<file path="config.mk">
export PLATFORM = asap7
export DESIGN_NAME = pipeline_hazard_ctrl
export DESIGN_NICKNAME = d
export VERILOG_FILES = /design/src/rtl/pipeline_hazard_ctrl.sv
export SDC_FILE = /design/constraint.sdc
export NUM_CORES = 1
export LEC_CHECK = 0
export BUFFER_PORTS_ARGS = -buffer_cell BUFx2_ASAP7_75t_R
export CELL_PAD_IN_SITES_DETAIL_PLACEMENT = 0
export CELL_PAD_IN_SITES_GLOBAL_PLACEMENT = 1
export CORE_AREA = 1 1 12.4 12.6
export CORNER = WC
export DETAILED_ROUTE_END_ITERATION = 6
export DIE_AREA = 0 0 13.4 13.6
export GPL_ROUTABILITY_DRIVEN = 1
export PLACE_DENSITY = 0.66
export SKIP_CTS_REPAIR_TIMING = 1
export SYNTH_ARGS = -nofsm -noshare
export SYNTH_HDL_FRONTEND = slang
export SYNTH_SLANG_ARGS = --single-unit
</file>
<file path="constraint.sdc">
# times in ps, capacitances in fF
create_clock -name CLK -period 625 [get_ports CLK]
set_input_delay 125 -clock CLK [delete_from_list [all_inputs] [get_ports CLK]]
set_output_delay 125 -clock CLK [all_outputs]
set_load 0.5 [all_outputs]
</file>
<file path="src/rtl/pipeline_hazard_ctrl.sv">
// pipeline_hazard_ctrl
// Central stall/flush controller for a five-stage MIPS pipeline.
// Every cycle it decides whether each pipeline latch loads, holds or takes a
// bubble. It arbitrates between cache misses, data waits, load-use hazards,
// taken branches and halt. It also keeps saturating debug counters and a
// data-wait watchdog.
module pipeline_hazard_ctrl #(
  parameter int CNT_W     = 16,
  parameter int DWAIT_MAX = 255
) (
  input  logic             CLK,
  input  logic             RST,
  input  logic             ihit,
  input  logic             dhit,
  input  logic             mem_dREN,
  input  logic             mem_dWEN,
  input  logic             ex_memread,
  input  logic [4:0]       ex_rt,
  input  logic [4:0]       dec_rs,
  input  logic [4:0]       dec_rt,
  input  logic             dec_use_rs,
  input  logic             dec_use_rt,
  input  logic             mem_pcsrc,
  input  logic             wb_halt,
  output logic             pc_en,
  output logic             ifid_en,
  output logic             idex_en,
  output logic             exmem_en,
  output logic             memwb_en,
  output logic             ifid_flush,
  output logic             idex_flush,
  output logic             exmem_flush,
  output logic             memwb_flush,
  output logic             halted,
  output logic             mem_timeout,
  output logic [CNT_W-1:0] stall_cnt,
  output logic [CNT_W-1:0] flush_cnt
);

  typedef enum logic [1:0] {RUN, DWAIT, HALTED} state_t;

  state_t      state;
  logic [15:0] dwait_cnt;
  logic [15:0] dwait_nxt;
  logic        dreq;
  logic        dstall;
  logic        lu_haz;
  logic        flush_fire;

  // Counter increment that sticks at all-ones instead of wrapping.
  function automatic logic [CNT_W-1:0] sat_inc(input logic [CNT_W-1:0] v);
    return (&v) ? v : v + CNT_W'(1);
  endfunction

  // Watchdog increment, also saturating so a very long wait cannot wrap.
  function automatic logic [15:0] sat_inc16(input logic [15:0] v);
    return (&v) ? v : v + 16'd1;
  endfunction

  assign dreq      = mem_dREN | mem_dWEN;
  assign dstall    = dreq & ~dhit;
  assign lu_haz    = ex_memread & (ex_rt != 5'd0) &
                     ((dec_use_rs & (dec_rs == ex_rt)) | (dec_use_rt & (dec_rt == ex_rt)));
  assign dwait_nxt = sat_inc16(dwait_cnt);

  // Prioritised enable/flush decode; DWAIT behaves like RUN except that rule 2
  // keeps firing while the data access is still outstanding.
  always_comb begin
    pc_en       = 1'b1;
    ifid_en     = 1'b1;
    idex_en     = 1'b1;
    exmem_en    = 1'b1;
    memwb_en    = 1'b1;
    ifid_flush  = 1'b0;
    idex_flush  = 1'b0;
    exmem_flush = 1'b0;
    memwb_flush = 1'b0;
    flush_fire  = 1'b0;
    if ((state == HALTED) || wb_halt) begin
      pc_en    = 1'b0;
      ifid_en  = 1'b0;
      idex_en  = 1'b0;
      exmem_en = 1'b0;
      memwb_en = 1'b0;
    end else if (dstall) begin
      // Freeze everything up to MEM, push a bubble into WB.
      pc_en       = 1'b0;
      ifid_en     = 1'b0;
      idex_en     = 1'b0;
      exmem_en    = 1'b0;
      memwb_flush = 1'b1;
    end else if (mem_pcsrc) begin
      // Redirect: squash the three younger instructions, load the new PC.
      ifid_flush  = 1'b1;
      idex_flush  = 1'b1;
      exmem_flush = 1'b1;
      flush_fire  = 1'b1;
    end else if (lu_haz) begin
      // Hold PC and decode, inject a bubble into EX.
      pc_en      = 1'b0;
      ifid_en    = 1'b0;
      idex_flush = 1'b1;
    end else if (!ihit) begin
      // Fetch miss: hold PC, let the rest drain with a bubble behind it.
      pc_en      = 1'b0;
      ifid_flush = 1'b1;
    end
  end

  // Controller FSM with registered halted flag and data-wait watchdog.
  always_ff @(posedge CLK or posedge RST) begin
    if (RST) begin
      state       <= RUN;
      halted      <= 1'b0;
      mem_timeout <= 1'b0;
      dwait_cnt   <= 16'd0;
    end else begin
      case (state)
        RUN: begin
          dwait_cnt <= 16'd0;
          if (wb_halt) begin
            state  <= HALTED;
            halted <= 1'b1;
          end else if (dstall) begin
            state <= DWAIT;
          end
        end
        DWAIT: begin
          dwait_cnt <= dwait_nxt;
          if (dwait_nxt >= 16'(DWAIT_MAX)) begin
            mem_timeout <= 1'b1;
          end
          if (wb_halt) begin
            state  <= HALTED;
            halted <= 1'b1;
          end else if (dhit || !dreq) begin
            state <= RUN;
          end
        end
        HALTED: begin
          state <= HALTED;
        end
        default: begin
          state <= RUN;
        end
      endcase
    end
  end

  // Saturating debug counters for stall cycles and branch/jump flushes.
  always_ff @(posedge CLK or posedge RST) begin
    if (RST) begin
      stall_cnt <= '0;
      flush_cnt <= '0;
    end else begin
      if ((state != HALTED) && !pc_en) begin
        stall_cnt <= sat_inc(stall_cnt);
      end
      if (flush_fire) begin
        flush_cnt <= sat_inc(flush_cnt);
      end
    end
  end

endmodule

</file>
### After elaboration in Yosys (flattened, before gate mapping)

Index checks and enable logic that the tools add are counted.

* $add $sub $neg: 3
* $lt $le $gt $ge: 1
* equal/unequal tests: 7
* mux-type cells: 33
* bitwise operators: 10
* reductions and logical operators: 17

Operators by type and width (number)
* 16-bit by 1-bit adder with 16-bit output, second input constant: 3
* 16-bit AND reduction: 3
* 16-bit case mux with 2 select lines: 1
* 1-bit 2-to-1 mux: 26
* 16-bit by 8-bit >= comparator with 1-bit output, second input constant: 1
* 16-bit 2-to-1 mux: 1
* 5-bit == test: 2
* 2-bit AND reduction: 5
* 2-bit 2-to-1 mux: 4
* 3-bit != test, second input constant: 2
* 2-bit case mux with 3 select lines: 1
* 1-bit AND: 5
* 5-bit nonzero test: 1
* 1-bit inverter: 3
* 2-bit by 1-bit == test with 1-bit output, second input constant: 1
* 2-bit == test, second input constant: 1
* 1-bit logical NOT: 2
* 2-bit logical NOT: 1
* 1-bit logical OR: 2
* 2-bit != test, second input constant: 1
* 1-bit bitwise OR: 2
* 2-bit nonzero test: 1
* 2-bit OR reduction: 1
* 1-bit logical AND: 1

* register bits after elaboration: 52
* input bits: 26
* output and inout bits: 43
* logic and storage cells: 77

### Logic depth before layout (Yosys ltp)

Gate-level depths: netlist of the first run.

* depth in word-level cells: 11
* mapped depth: 8
* gate-level depth less buffers: 7

### Worst setup path after synthesis of the first run

No wires, ideal clock.

* path kind: input to register
* start point: input dec_rt[4]
* end point: register stall_cnt[9]
* library setup time: 39.7 ps
* data arrival time: 446.7 ps
* data required time: 585.3 ps
* setup slack: 138.5 ps
* stages on the path: 7
* buffers on the path: 1
* path through: XNOR2x2 AND4x1 AO32x1 AO21x1 BUFx2 AND3x1 XNOR2x1

* cells in the longest elaborated chain, start to end: 11

RTL lines
* start: declaration: RTL line 20 `input logic [4:0] dec_rt,`
* 5-bit == test: RTL line 63 `((dec_use_rs & (dec_rs == ex_rt)) | (dec_use_rt & (dec_rt == ex_rt)));`
* 1-bit AND: RTL line 63
* 1-bit bitwise OR: RTL line 63
* 1-bit AND: RTL line 62 `assign lu_haz = ex_memread & (ex_rt != 5'd0) &`
* 1-bit 2-to-1 mux: RTL line 98 `end else if (lu_haz) begin`
* 1-bit 2-to-1 mux: RTL line 92 `end else if (mem_pcsrc) begin`
* 1-bit 2-to-1 mux: RTL line 85 `end else if (dstall) begin`
* 1-bit 2-to-1 mux: RTL line 79 `if ((state == HALTED) || wb_halt) begin`
* 1-bit logical NOT: RTL line 156 `if ((state != HALTED) && !pc_en) begin`
* 1-bit logical AND: RTL line 156
* 2-bit AND reduction (no line)
* end signal: assignment: RTL line 157 `stall_cnt <= sat_inc(stall_cnt);`
* end: declaration: RTL line 36 `output logic [CNT_W-1:0] stall_cnt,`

Every way passes these cells.
A chain may end at the register's enable or synchronous reset.

### Worst setup path in the final report of the first run

* start point: register state[0]
* end point: output ifid_flush

* cells in the longest elaborated chain, start to end: 3

RTL lines
* start: declaration: RTL line 42 `state_t state;`
* start signal: assignment: RTL line 113 `state <= RUN;`
* start signal: assignment: RTL line 122 `state <= HALTED;`
* start signal: assignment: RTL line 125 `state <= DWAIT;`
* 2-bit == test: RTL line 79
* 1-bit logical OR: RTL line 79
* 1-bit 2-to-1 mux: RTL line 79
* end: declaration: RTL line 30 `output logic ifid_flush,`

Every way passes these cells.

==> results of run 1 <==
## cell type report
class	instances	area share, %
sequential	52	35.1
clock buffer	7	1.35
multi-input combinational	200	40.5
inverter	51	4.03
timing repair buffer	80	10.5
tie	52	4.05
tap	84	4.36
clock inverter	1	0.156
## power by group through the flow
stage,combinational (mW),sequential [mW],clock (mW)
floorplan,0.0689,0.105,0
global placement,0.0967,0.108,0
detailed placement,0.0968,0.108,0
CTS,0.0971,0.106,0.0429
global route,0.103,0.107,0.0456
finish,0.0965,0.106,0.0417
## critical path: stages, from the launching register on
cell,delay (ps)
DFFASRHQNx1,122
AOI221x1,82
NAND2x1,71
INVx2,35
OA21x2,43
BUFx2,28
## cell usage in the layout, fill, tap and decap left out
cell type,netlist,layout
BUFx2,8,80
DFFASRHQNx1,52,52
TIEHIx1,1,52
INVx1,50,49
XNOR2x2,25,25
OR3x1,21,21
AO21x1,16,16
OA21x2,14,14
AND2x2,12,12
AND3x1,12,12
XNOR2x1,12,12
AND4x1,11,11
NOR2x1,10,10
OR4x1,10,10
OAI21x1,10,10
NAND2x1,9,9
OR2x2,8,8
AOI22x1,6,6
AOI21x1,6,6
BUFx4,0,5
AO32x1,3,3
OR5x1,3,3
NOR3x1,2,2
OAI22x1,2,2
INVx2,1,2
AND5x1,2,2
OR4x2,1,1
OR5x2,1,1
NOR3x2,1,1
XOR2x1,1,1
AOI221x1,1,1
OA211x2,1,1
BUFx8,0,1
INVx4,0,1
BUFx5,0,1
## kinds of logic (layout without fill, tap and decap cells)
| kind of cell | after synthesis | in the layout |
|---|---|---|
| flip-flops | 52 | 52 |
| AND/OR/NAND/NOR | 103 | 103 |
| other | 1 | 52 |
| AO/OA/AOI/OAI | 59 | 59 |
| buffers and inverters | 64 | 139 |
| XOR/XNOR | 38 | 38 |
## final timing paths
kind                                                 from                        end  depth (start not counted)
worst min-delay path                              wb_halt         halted$_DFFE_PP0P_                          2
worst max register to register   dwait_cnt[2]$_DFFE_PP0P_   dwait_cnt[7]$_DFFE_PP0P_                          6
worst max-delay path                 state[0]$_DFFE_PP0P_                 ifid_flush                          5
min in group asynchronous                             RST   flush_cnt[5]$_DFFE_PP0P_                          2
worst min register to register  flush_cnt[15]$_DFFE_PP0P_  flush_cnt[15]$_DFFE_PP0P_                          1
max in group asynchronous                             RST  dwait_cnt[12]$_DFFE_PP0P_                          3
## registers in the layout, summed over array words and instances (netlist names)
name / flops
flush_cnt: 16
stall_cnt: 16
halted: 1
dwait_cnt: 16
mem_timeout: 1
state: 2
## metal layers
layer  vias to the layer above  wire [um]  global-route usage, %
M1                        1235          -                      -
M7                           -          0                      0
M6                           0          0                      0
M4                          31         71                   2.66
M5                           0         28                   2.15
M3                         132        407                   11.0
M2                        1829        364                   14.0
## per-stage QoR
| step | std cells | util (%) | total power [mW] | instance area (um2) |
|---|---|---|---|---|
| final | 527 | 43.6 | 0.244 | 56.1 |
| after global routing | 527 | 43.6 | 0.256 | 56.1 |
| after CTS | 524 | 43.5 | 0.246 | 55.9 |
| after detailed placement | 516 | 42.8 | 0.205 | 55.1 |
| after global placement | 516 | 42.8 | 0.204 | 55.1 |
| after floorplan | 368 | - | 0.174 | 48.1 |
==> key figures, run 1 <==
Die
  – I/O pin cnt: 69
  – Die height: 13.6 um
  – Cell Rows: 42
  – DIE WIDTH: 13.4 um
  – Die area: 182 um2
  – Starting Density: 35.7%
  – Core area: 129 um2

Clock network
  – CTS tree: built
  – Total CTS buffers: 5
  – H-Tree Depth: 2
  – CTS Sinks: 52
  – Root Buffer: BUFx4
  – Clock tree buffer depth: 2
  – Clk slew on worst S/H paths: 42 ps
  – Worst skew pair latency: 85 ps

Drt
  – Routed length per placed instance: 1.66 um
  – DRT Pass-1 Iters: 3
  – Routed Antenna Nets: 0
  – Vias after detailed routing: approximately 3200
  – DRC: 0
  – DRT Wirelength: 873 um
  – Initial DRC Count: 104
  – Vias per inst: 6.12

Run status
  – Status: finished, final reports clean

Timing
  – Setup-failing EPs final: 0
  – Least-Margin Pin Slew: 238 ps
  – Post-layout min period: 592 ps
  – TNS Setup: 0 ps
  – Hold Slack: 72.7 ps
  – Fin crit share: 94.8%
  – Slew Viols, Final: 0
  – RSZ-0062 raised after global routing: no
  – Hold Fails Final Rpt: 0
  – FMAX: approximately 1700 MHz
  – Skew final: 6.48 ps
  – Max-Slew Margin vs Limit: 25.6%
  – Setup slack after layout: 32.6 ps

Yosys
  – Synthesized area per cell: 0.145 um2
  – Adder-cell area share of the yosys netlist: 0%
  – Top-area cell type share of the netlist area: a little over two fifths
  – Async set or reset register ratio after synthesis: 100%
  – Synth top cells by count: DFFASRHQNx1 (52), INVx1 (50), XNOR2x2 (25)
  – Largest family of logic cells by synthesized area: simple AND/OR/NAND/NOR gates
  – Netlist cell types: 33
  – Count leader, synth: DFFASRHQNx1
  – Simple-gate share of the synthesized area: 21.5%
  – Number of synthesized register bits: 52
  – Cells after Synth: 317
  – Area share of xor/xnor cells in the synthesized design: between 10% and 20%
  – Synth area leader: DFFASRHQNx1
  – Post-Syn Area: 45.9 um2
  – Top cells by area, synth: DFFASRHQNx1 (43%), XNOR2x2 (8.7%), INVx1 (4.8%)
  – Sequential area share after synthesis: 42.9%
  – Total number of yosys warnings: 1
  – Post-synthesis compound-gate area fraction: 14.2%
  – Ys flop type: DFFASRHQNx1

Final layout
  – Sequential Area: 19.7 um2
  – Multi-input logic area: 22.7 um2
  – Inserted Diodes: 0
  – Synthesis-to-finish area growth: 22.3%
  – # fillers: 665
  – Layout cell share with drive strength beyond 1: between 30 and 40%
  – Nets: 468

Critical path
  – CP Data Required Time: 500 ps
  – Critical path type: reg -> out
  – Critical path arrival: 467 ps
  – Worst Setup End Kind: output port
  – R2r setup slk: 98 ps
  – CP max FO: 6
  – Worst setup SP type: flop

Placed design
  – Post-DP HPWL: between 600 and 700 um
  – IO buf count: 68
  – Place WS: just under 80 ps
  – Placer congestion estimate: 0.544

Pwr
  – Sw frac: 36.6%
  – Psw: 0.0893 mW
  – Clock power frac: between 15 and 20%
  – P_int: between 0.15 and 0.2 mW
  – Leak: around 560 nW
  – Logic pwr share: 39.6%
  – Peak supply drop: between 0.001 and 0.0015 V
  – Flop pwr share: 43.3%
  – Power Density: approximately 4300 nW/um2

GRT
  – Gr usage total: 6.05%
  – First-pass GRT wire length: 1410 um
  – Vias in the first global route: between 2000 and 3000
  – Pin count of the biggest net entering global routing: 37
  – Global route overflow: 0

Worst hold path
  – Worst Hold Class: in -> reg

Run
  – Max cap viols: 0
Power figures use the tool's default switching activity.
==> inputs of run 2 (changes only) <==
clock period = 580 ps   (was 625 ps; I/O delays follow)
==> run 2 against run 1 <==
Against the previous run: hold slack lost 15 ps; first-iteration DRC count shrank 44%; clock power rose by 16%; worst setup slack worse by 3.2 ps; utilization up 0.28 points; routed wire length is 1.4% higher; highest routed layer unchanged.
==> key figures, run 2 (synthesized netlist as in run 1, its figures left out) <==
Run status
  – Status: finished, final reports clean

Final layout
  – Finished Layout Cells: approximately 530
  – Synthesis-to-finish area growth: 23.1%
  – Inserted Diodes: 0
  – Biggest regs: dwait_cnt x16, flush_cnt x16, stall_cnt x16
  – # fillers: 693
  – Nets: 472
  – Commonest non-fill, non-tap cell in the layout: BUFx2
  – Core Util, Final: 43.9%
  – Layout cell share with drive strength beyond 1: between 30% and 40%
  – Most frequent cells in the layout: BUFx2 (82), DFFASRHQNx1 (52), TIEHIx1 (52)

Clock network
  – Clock tree buffer depth: 2
  – CTS tree: built
  – H-Tree Depth: 2
  – Clk slew on worst S/H paths: 42 ps
  – Total CTS buffers: 5
  – CTS Sinks: 52
  – Worst skew pair latency: roughly 85 ps
  – Root Buffer: BUFx4

Worst hold path
  – Worst Hold Class: in -> async

Drt
  – DRC: 0
  – DRT Wirelength: 885 um
  – Vias after detailed routing: 3256
  – Initial DRC Count: 58
  – DRT Pass-1 Iters: 2
  – Routed Antenna Nets: 0
  – Vias per inst: 6.13
  – M4 WL: approximately 82 um
  – WL M2: 354 um
  – Routed wl M3: 420 um
  – Routed length per placed instance: 1.67 um

Critical path
  – Critical path type: reg -> out
  – Top delay family on crit path: flip-flops
  – Critical path arrival: between 400 and 500 ps
  – Max stage delay on crit path: 100 ps
  – CP max FO: 5
  – CP max stage cell: DFFASRHQNx1
  – Worst path cell trace: INVx1 -> AOI221x1 -> NAND2x1 -> INVx2 -> OA21x2 -> BUFx2
  – Worst Setup End Kind: output port
  – Worst Path Buf+Inv: 3
  – CP Data Required Time: 464 ps
  – Worst setup SP type: flop

Pwr
  – Power Density: approximately 4700 nW/um2
  – Leak: 565 nW
  – Peak supply drop: 0.00109 V

GRT
  – Gr usage total: 6.21%
  – Vias in the first global route: 3074
  – First-pass GRT wire length: 1460 um
  – Global route overflow: 0
  – Pin count of the biggest net entering global routing: 32

Placed design
  – IO buf count: approximately 70
  – Post-DP HPWL: 693 um
  – Placed insts: slightly above 500
  – Placer congestion estimate: 0.544

Timing
  – Max-Slew Margin vs Limit: about 48%
  – Setup-failing EPs final: 0
  – RSZ-0062 raised after global routing: no
  – Least-Margin Pin Slew: 168 ps
  – Skew final: 5.61 ps
  – Fin crit share: between 90% and 100%
  – TNS Setup: 0 ps
  – Hold Fails Final Rpt: 0
  – Slew Viols, Final: 0
  – Post-layout min period: roughly 550 ps
  – FMAX: 1820 MHz

Die
  – Die height: 13.6 um
  – I/O pin cnt: 69
  – Die area: 182 um2
  – Core area: 129 um2
  – Cell Rows: 42
  – DIE WIDTH: 13.4 um
  – Starting Density: between 30% and 40%

Run
  – Max cap viols: 0
==> run 2: cell types whose count changed in the layout (fill, tap and decap cells not counted), sizes merged <==
cell,before,now
BUF,87,91
==> run 2: worst paths after layout <==
path / from / slack (ps) / depth (start not counted) / endpoint
min: RST / 58 / 2 / flush_cnt[5]$_DFFE_PP0P_
max reg2reg: dwait_cnt[3]$_DFFE_PP0P_ / 63 / 6 / dwait_cnt[7]$_DFFE_PP0P_
max: state[1]$_DFFE_PP0P_ / 29 / 6 / ifid_flush
min reg2reg: flush_cnt[15]$_DFFE_PP0P_ / 86 / 1 / flush_cnt[15]$_DFFE_PP0P_
max in group asynchronous: RST / 368 / 3 / halted$_DFFE_PP0P_
min in group CLK: wb_halt / 64 / 3 / state[0]$_DFFE_PP0P_
==> run 2: layout make-up <==
| type | count | area, um2 | area share (%) |
|---|---|---|---|
| multi-input cells | 200 | 22.7 | 40.2 |
| clock inverters | 1 | 0.0729 | 0.129 |
| inverters | 51 | 2.26 | 4.00 |
| tie cells | 52 | 2.27 | 4.03 |
| clock buffers | 7 | 0.860 | 1.52 |
| repair buffers | 84 | 6.15 | 10.9 |
| flip-flops and latches | 52 | 19.7 | 34.9 |
| well taps | 84 | 2.45 | 4.34 |
==> run 2: routing by layer <==
| metal | track usage [%] | vias to the layer above | share of wire (%) |
|---|---|---|---|
| M7 | 0 | - | 0 |
| M6 | 0 | 0 | 0 |
| M5 | 2.15 | 0 | 3.2 |
| M4 | 2.66 | 31 | 9.3 |
| M3 | 11.6 | 168 | 47 |
| M2 | 14.1 | 1814 | 40 |
| M1 | - | 1243 | - |
==> run 2: power by group <==
| group | internal (mW) | switching, mW |
|---|---|---|
| sequential | 0.0934 | 0.0189 |
| combinational | 0.0548 | 0.0517 |
| clock | 0.0219 | 0.0263 |
==> run 2: per-stage QoR <==
step | worst slack (ps) | power [mW] | instance area [um2] | hold WS (ps)
finish | 29.4 | 0.268 | 56.5 | 57.5
global route | 9.63 | 0.281 | 56.5 | 58.5
CTS | -15.5 | 0.270 | 56.0 | 57.4
detailed placement | 52.4 | 0.222 | 55.1 | 85.9
global placement | 58.9 | 0.221 | 55.1 | 87.0
floorplan | 102 | 0.188 | 48.1 | 82.4
==> inputs of run 3 (changes only) <==
==> constraint.sdc (replaced) <==
# times in ps, capacitances in fF
create_clock -name CLK -period 580 [get_ports CLK]
set_input_delay 145 -clock CLK [delete_from_list [all_inputs] [get_ports CLK]]
set_output_delay 145 -clock CLK [all_outputs]
set_load 0.5 [all_outputs]
==> run 3 against run 2 <==
Against the previous run: critical path type is now in -> out; sequential power about the same; first-iteration DRC count decreased by 40%; clock-buffer cell count increased by 1; highest routed layer unchanged; clock power increased by 13%; maximum frequency decreased by 3.7%; sequential share of layout area fell by 0.13 points.
==> key figures, run 3 (synthesized netlist as in run 1, its figures left out) <==
Final layout
  – Commonest non-fill, non-tap cell in the layout: BUFx2
  – Layout cell share with drive strength beyond 1: 35.0%
  – Synthesis-to-finish area growth: 23.5%
  – Inserted Diodes: 0
  – Fin area: 56.7 um2
  – Biggest regs: dwait_cnt x16, flush_cnt x16, stall_cnt x16
  – Nets: 471
  – Most frequent cells in the layout: BUFx2 (79), DFFASRHQNx1 (52), TIEHIx1 (52)

Placed design
  – Area after DPL: 55.4 um2
  – Placer congestion estimate: 0.540
  – IO buf count: 68
  – Post-DP HPWL: just under 700 um

Timing
  – Slew Viols, Final: 0
  – Post-layout min period: between 500 and 600 ps
  – Hold Fails Final Rpt: 0
  – Least-Margin Pin Slew: 171 ps
  – Fin crit share: 98.6%
  – Max-Slew Margin vs Limit: between 40 and 50%
  – FMAX: 1750 MHz
  – Skew final: ~5.7 ps
  – TNS Setup: 0 ps
  – Setup-failing EPs final: 0
  – RSZ-0062 raised after global routing: no

Run status
  – Status: finished, final reports clean

Die
  – DIE WIDTH: 13.4 um
  – Cell Rows: 42
  – Die area: 182 um2
  – I/O pin cnt: 69
  – Starting Density: 35.7%
  – Core area: 129 um2
  – Die height: approximately 14 um

Critical path
  – CP Capture Point: ifid_flush
  – Setup crit start: ex_rt[4]
  – Worst Reg2Reg Path Length in Cells: 6
  – Max stage delay on crit path: 54 ps
  – R2r setup slk: ~60 ps
  – Worst Setup End Kind: output port
  – CP max FO: 3
  – CP Data Required Time: 435 ps
  – Critical path arrival: 427 ps
  – CP max stage cell: XNOR2x2
  – Critical path type: in -> out
  – R2R Path End: dwait_cnt[7]$_DFFE_PP0P_
  – Worst setup SP type: input pin
  – Worst reg2reg path startpoint: dwait_cnt[0]$_DFFE_PP0P_
  – Worst path cell trace: BUFx2 -> XNOR2x2 -> AND4x1 -> AO32x1 -> NAND2x1 -> OA21x2 -> OA21x2 -> BUFx2

Drt
  – Vias after detailed routing: 3265
  – DRT Wirelength: 879 um
  – Routed wl M3: ~420 um
  – M4 WL: 77 um
  – Routed length per placed instance: 1.66 um
  – WL M2: 353 um
  – DRT Pass-1 Iters: 3
  – Initial DRC Count: 35
  – DRC: 0
  – Vias per inst: roughly 6
  – Routed Antenna Nets: 0

GRT
  – First-pass GRT wire length: around 1500 um
  – Vias in the first global route: 3115
  – Pin count of the biggest net entering global routing: 31
  – Gr usage total: 6.22%
  – Global route overflow: 0

Clock network
  – Total CTS buffers: 5
  – Worst skew pair latency: 85 ps
  – Root Buffer: BUFx4
  – Clk slew on worst S/H paths: 43 ps
  – Clock tree buffer depth: 2
  – CTS tree: built
  – H-Tree Depth: 2
  – CTS Sinks: 52

Pwr
  – Peak supply drop: 0.00127 V
  – Leak: 572 nW
  – Power Density: 4840 nW/um2

Run
  – Max cap viols: 0

Worst hold path
  – Worst Hold Class: reg -> reg
==> run 3: stage by stage <==
stage	util (%)	cells	hold WS, ps	setup WS [ps]	power, mW
detailed placement	43.1	520	88.0	1.50	0.223
global placement	43.1	520	87.0	3.77	0.222
floorplan	-	368	82.4	69.5	0.188
finish	44.1	530	86.0	8.37	0.274
CTS	43.9	528	88.2	0.850	0.277
global route	44.1	530	87.3	0.0505	0.287
==> run 3: power by group <==
group | internal [mW] | leakage [nW] | switching (mW)
Clock | 0.0281 | 20.0 | 0.0262
Combinational | 0.0554 | 432 | 0.0518
Sequential | 0.0934 | 119 | 0.0188
==> run 3: layout make-up <==
cell class	instances	area, um2
fill	683	71.9
multi-input combinational	200	22.7
sequential	52	19.7
timing repair buffer	83	6.20
tap	84	2.45
tie	52	2.27
inverter	51	2.26
clock buffer	8	1.09
==> run 3: routing by layer <==
layer	vias up	GRT usage, %	share of wire (%)
M6	0	0	0
M3	161	12.0	47
M5	0	2.12	3.4
M1	1240	-	-
M2	1833	13.8	40
M4	31	2.59	8.8
M7	-	0	0
==> run 3: worst min-delay path by stage <==
stage | startpoint | end | slack (ps) | depth (start not counted)
finish | flush_cnt[15]$_DFFE_PP0P_ | flush_cnt[15]$_DFFE_PP0P_ | 86 | 1
global route | RST | flush_cnt[5]$_DFFE_PP0P_ | 87 | 2
CTS | RST | flush_cnt[5]$_DFFE_PP0P_ | 88 | 2
detailed placement | dwait_cnt[11]$_DFFE_PP0P_ | dwait_cnt[11]$_DFFE_PP0P_ | 88 | 1
global placement | flush_cnt[15]$_DFFE_PP0P_ | flush_cnt[15]$_DFFE_PP0P_ | 87 | 1
floorplan | flush_cnt[15]$_DFFE_PP0P_ | flush_cnt[15]$_DFFE_PP0P_ | 82 | 1
==> run 3: critical path: cells and delay by family <==
| family | cells | cell delay [ps] |
|---|---|---|
| buffers and inverters | 2 | 51 |
| AO/OA/AOI/OAI | 3 | 123 |
| XOR/XNOR | 1 | 54 |
| AND/OR/NAND/NOR | 2 | 53 |
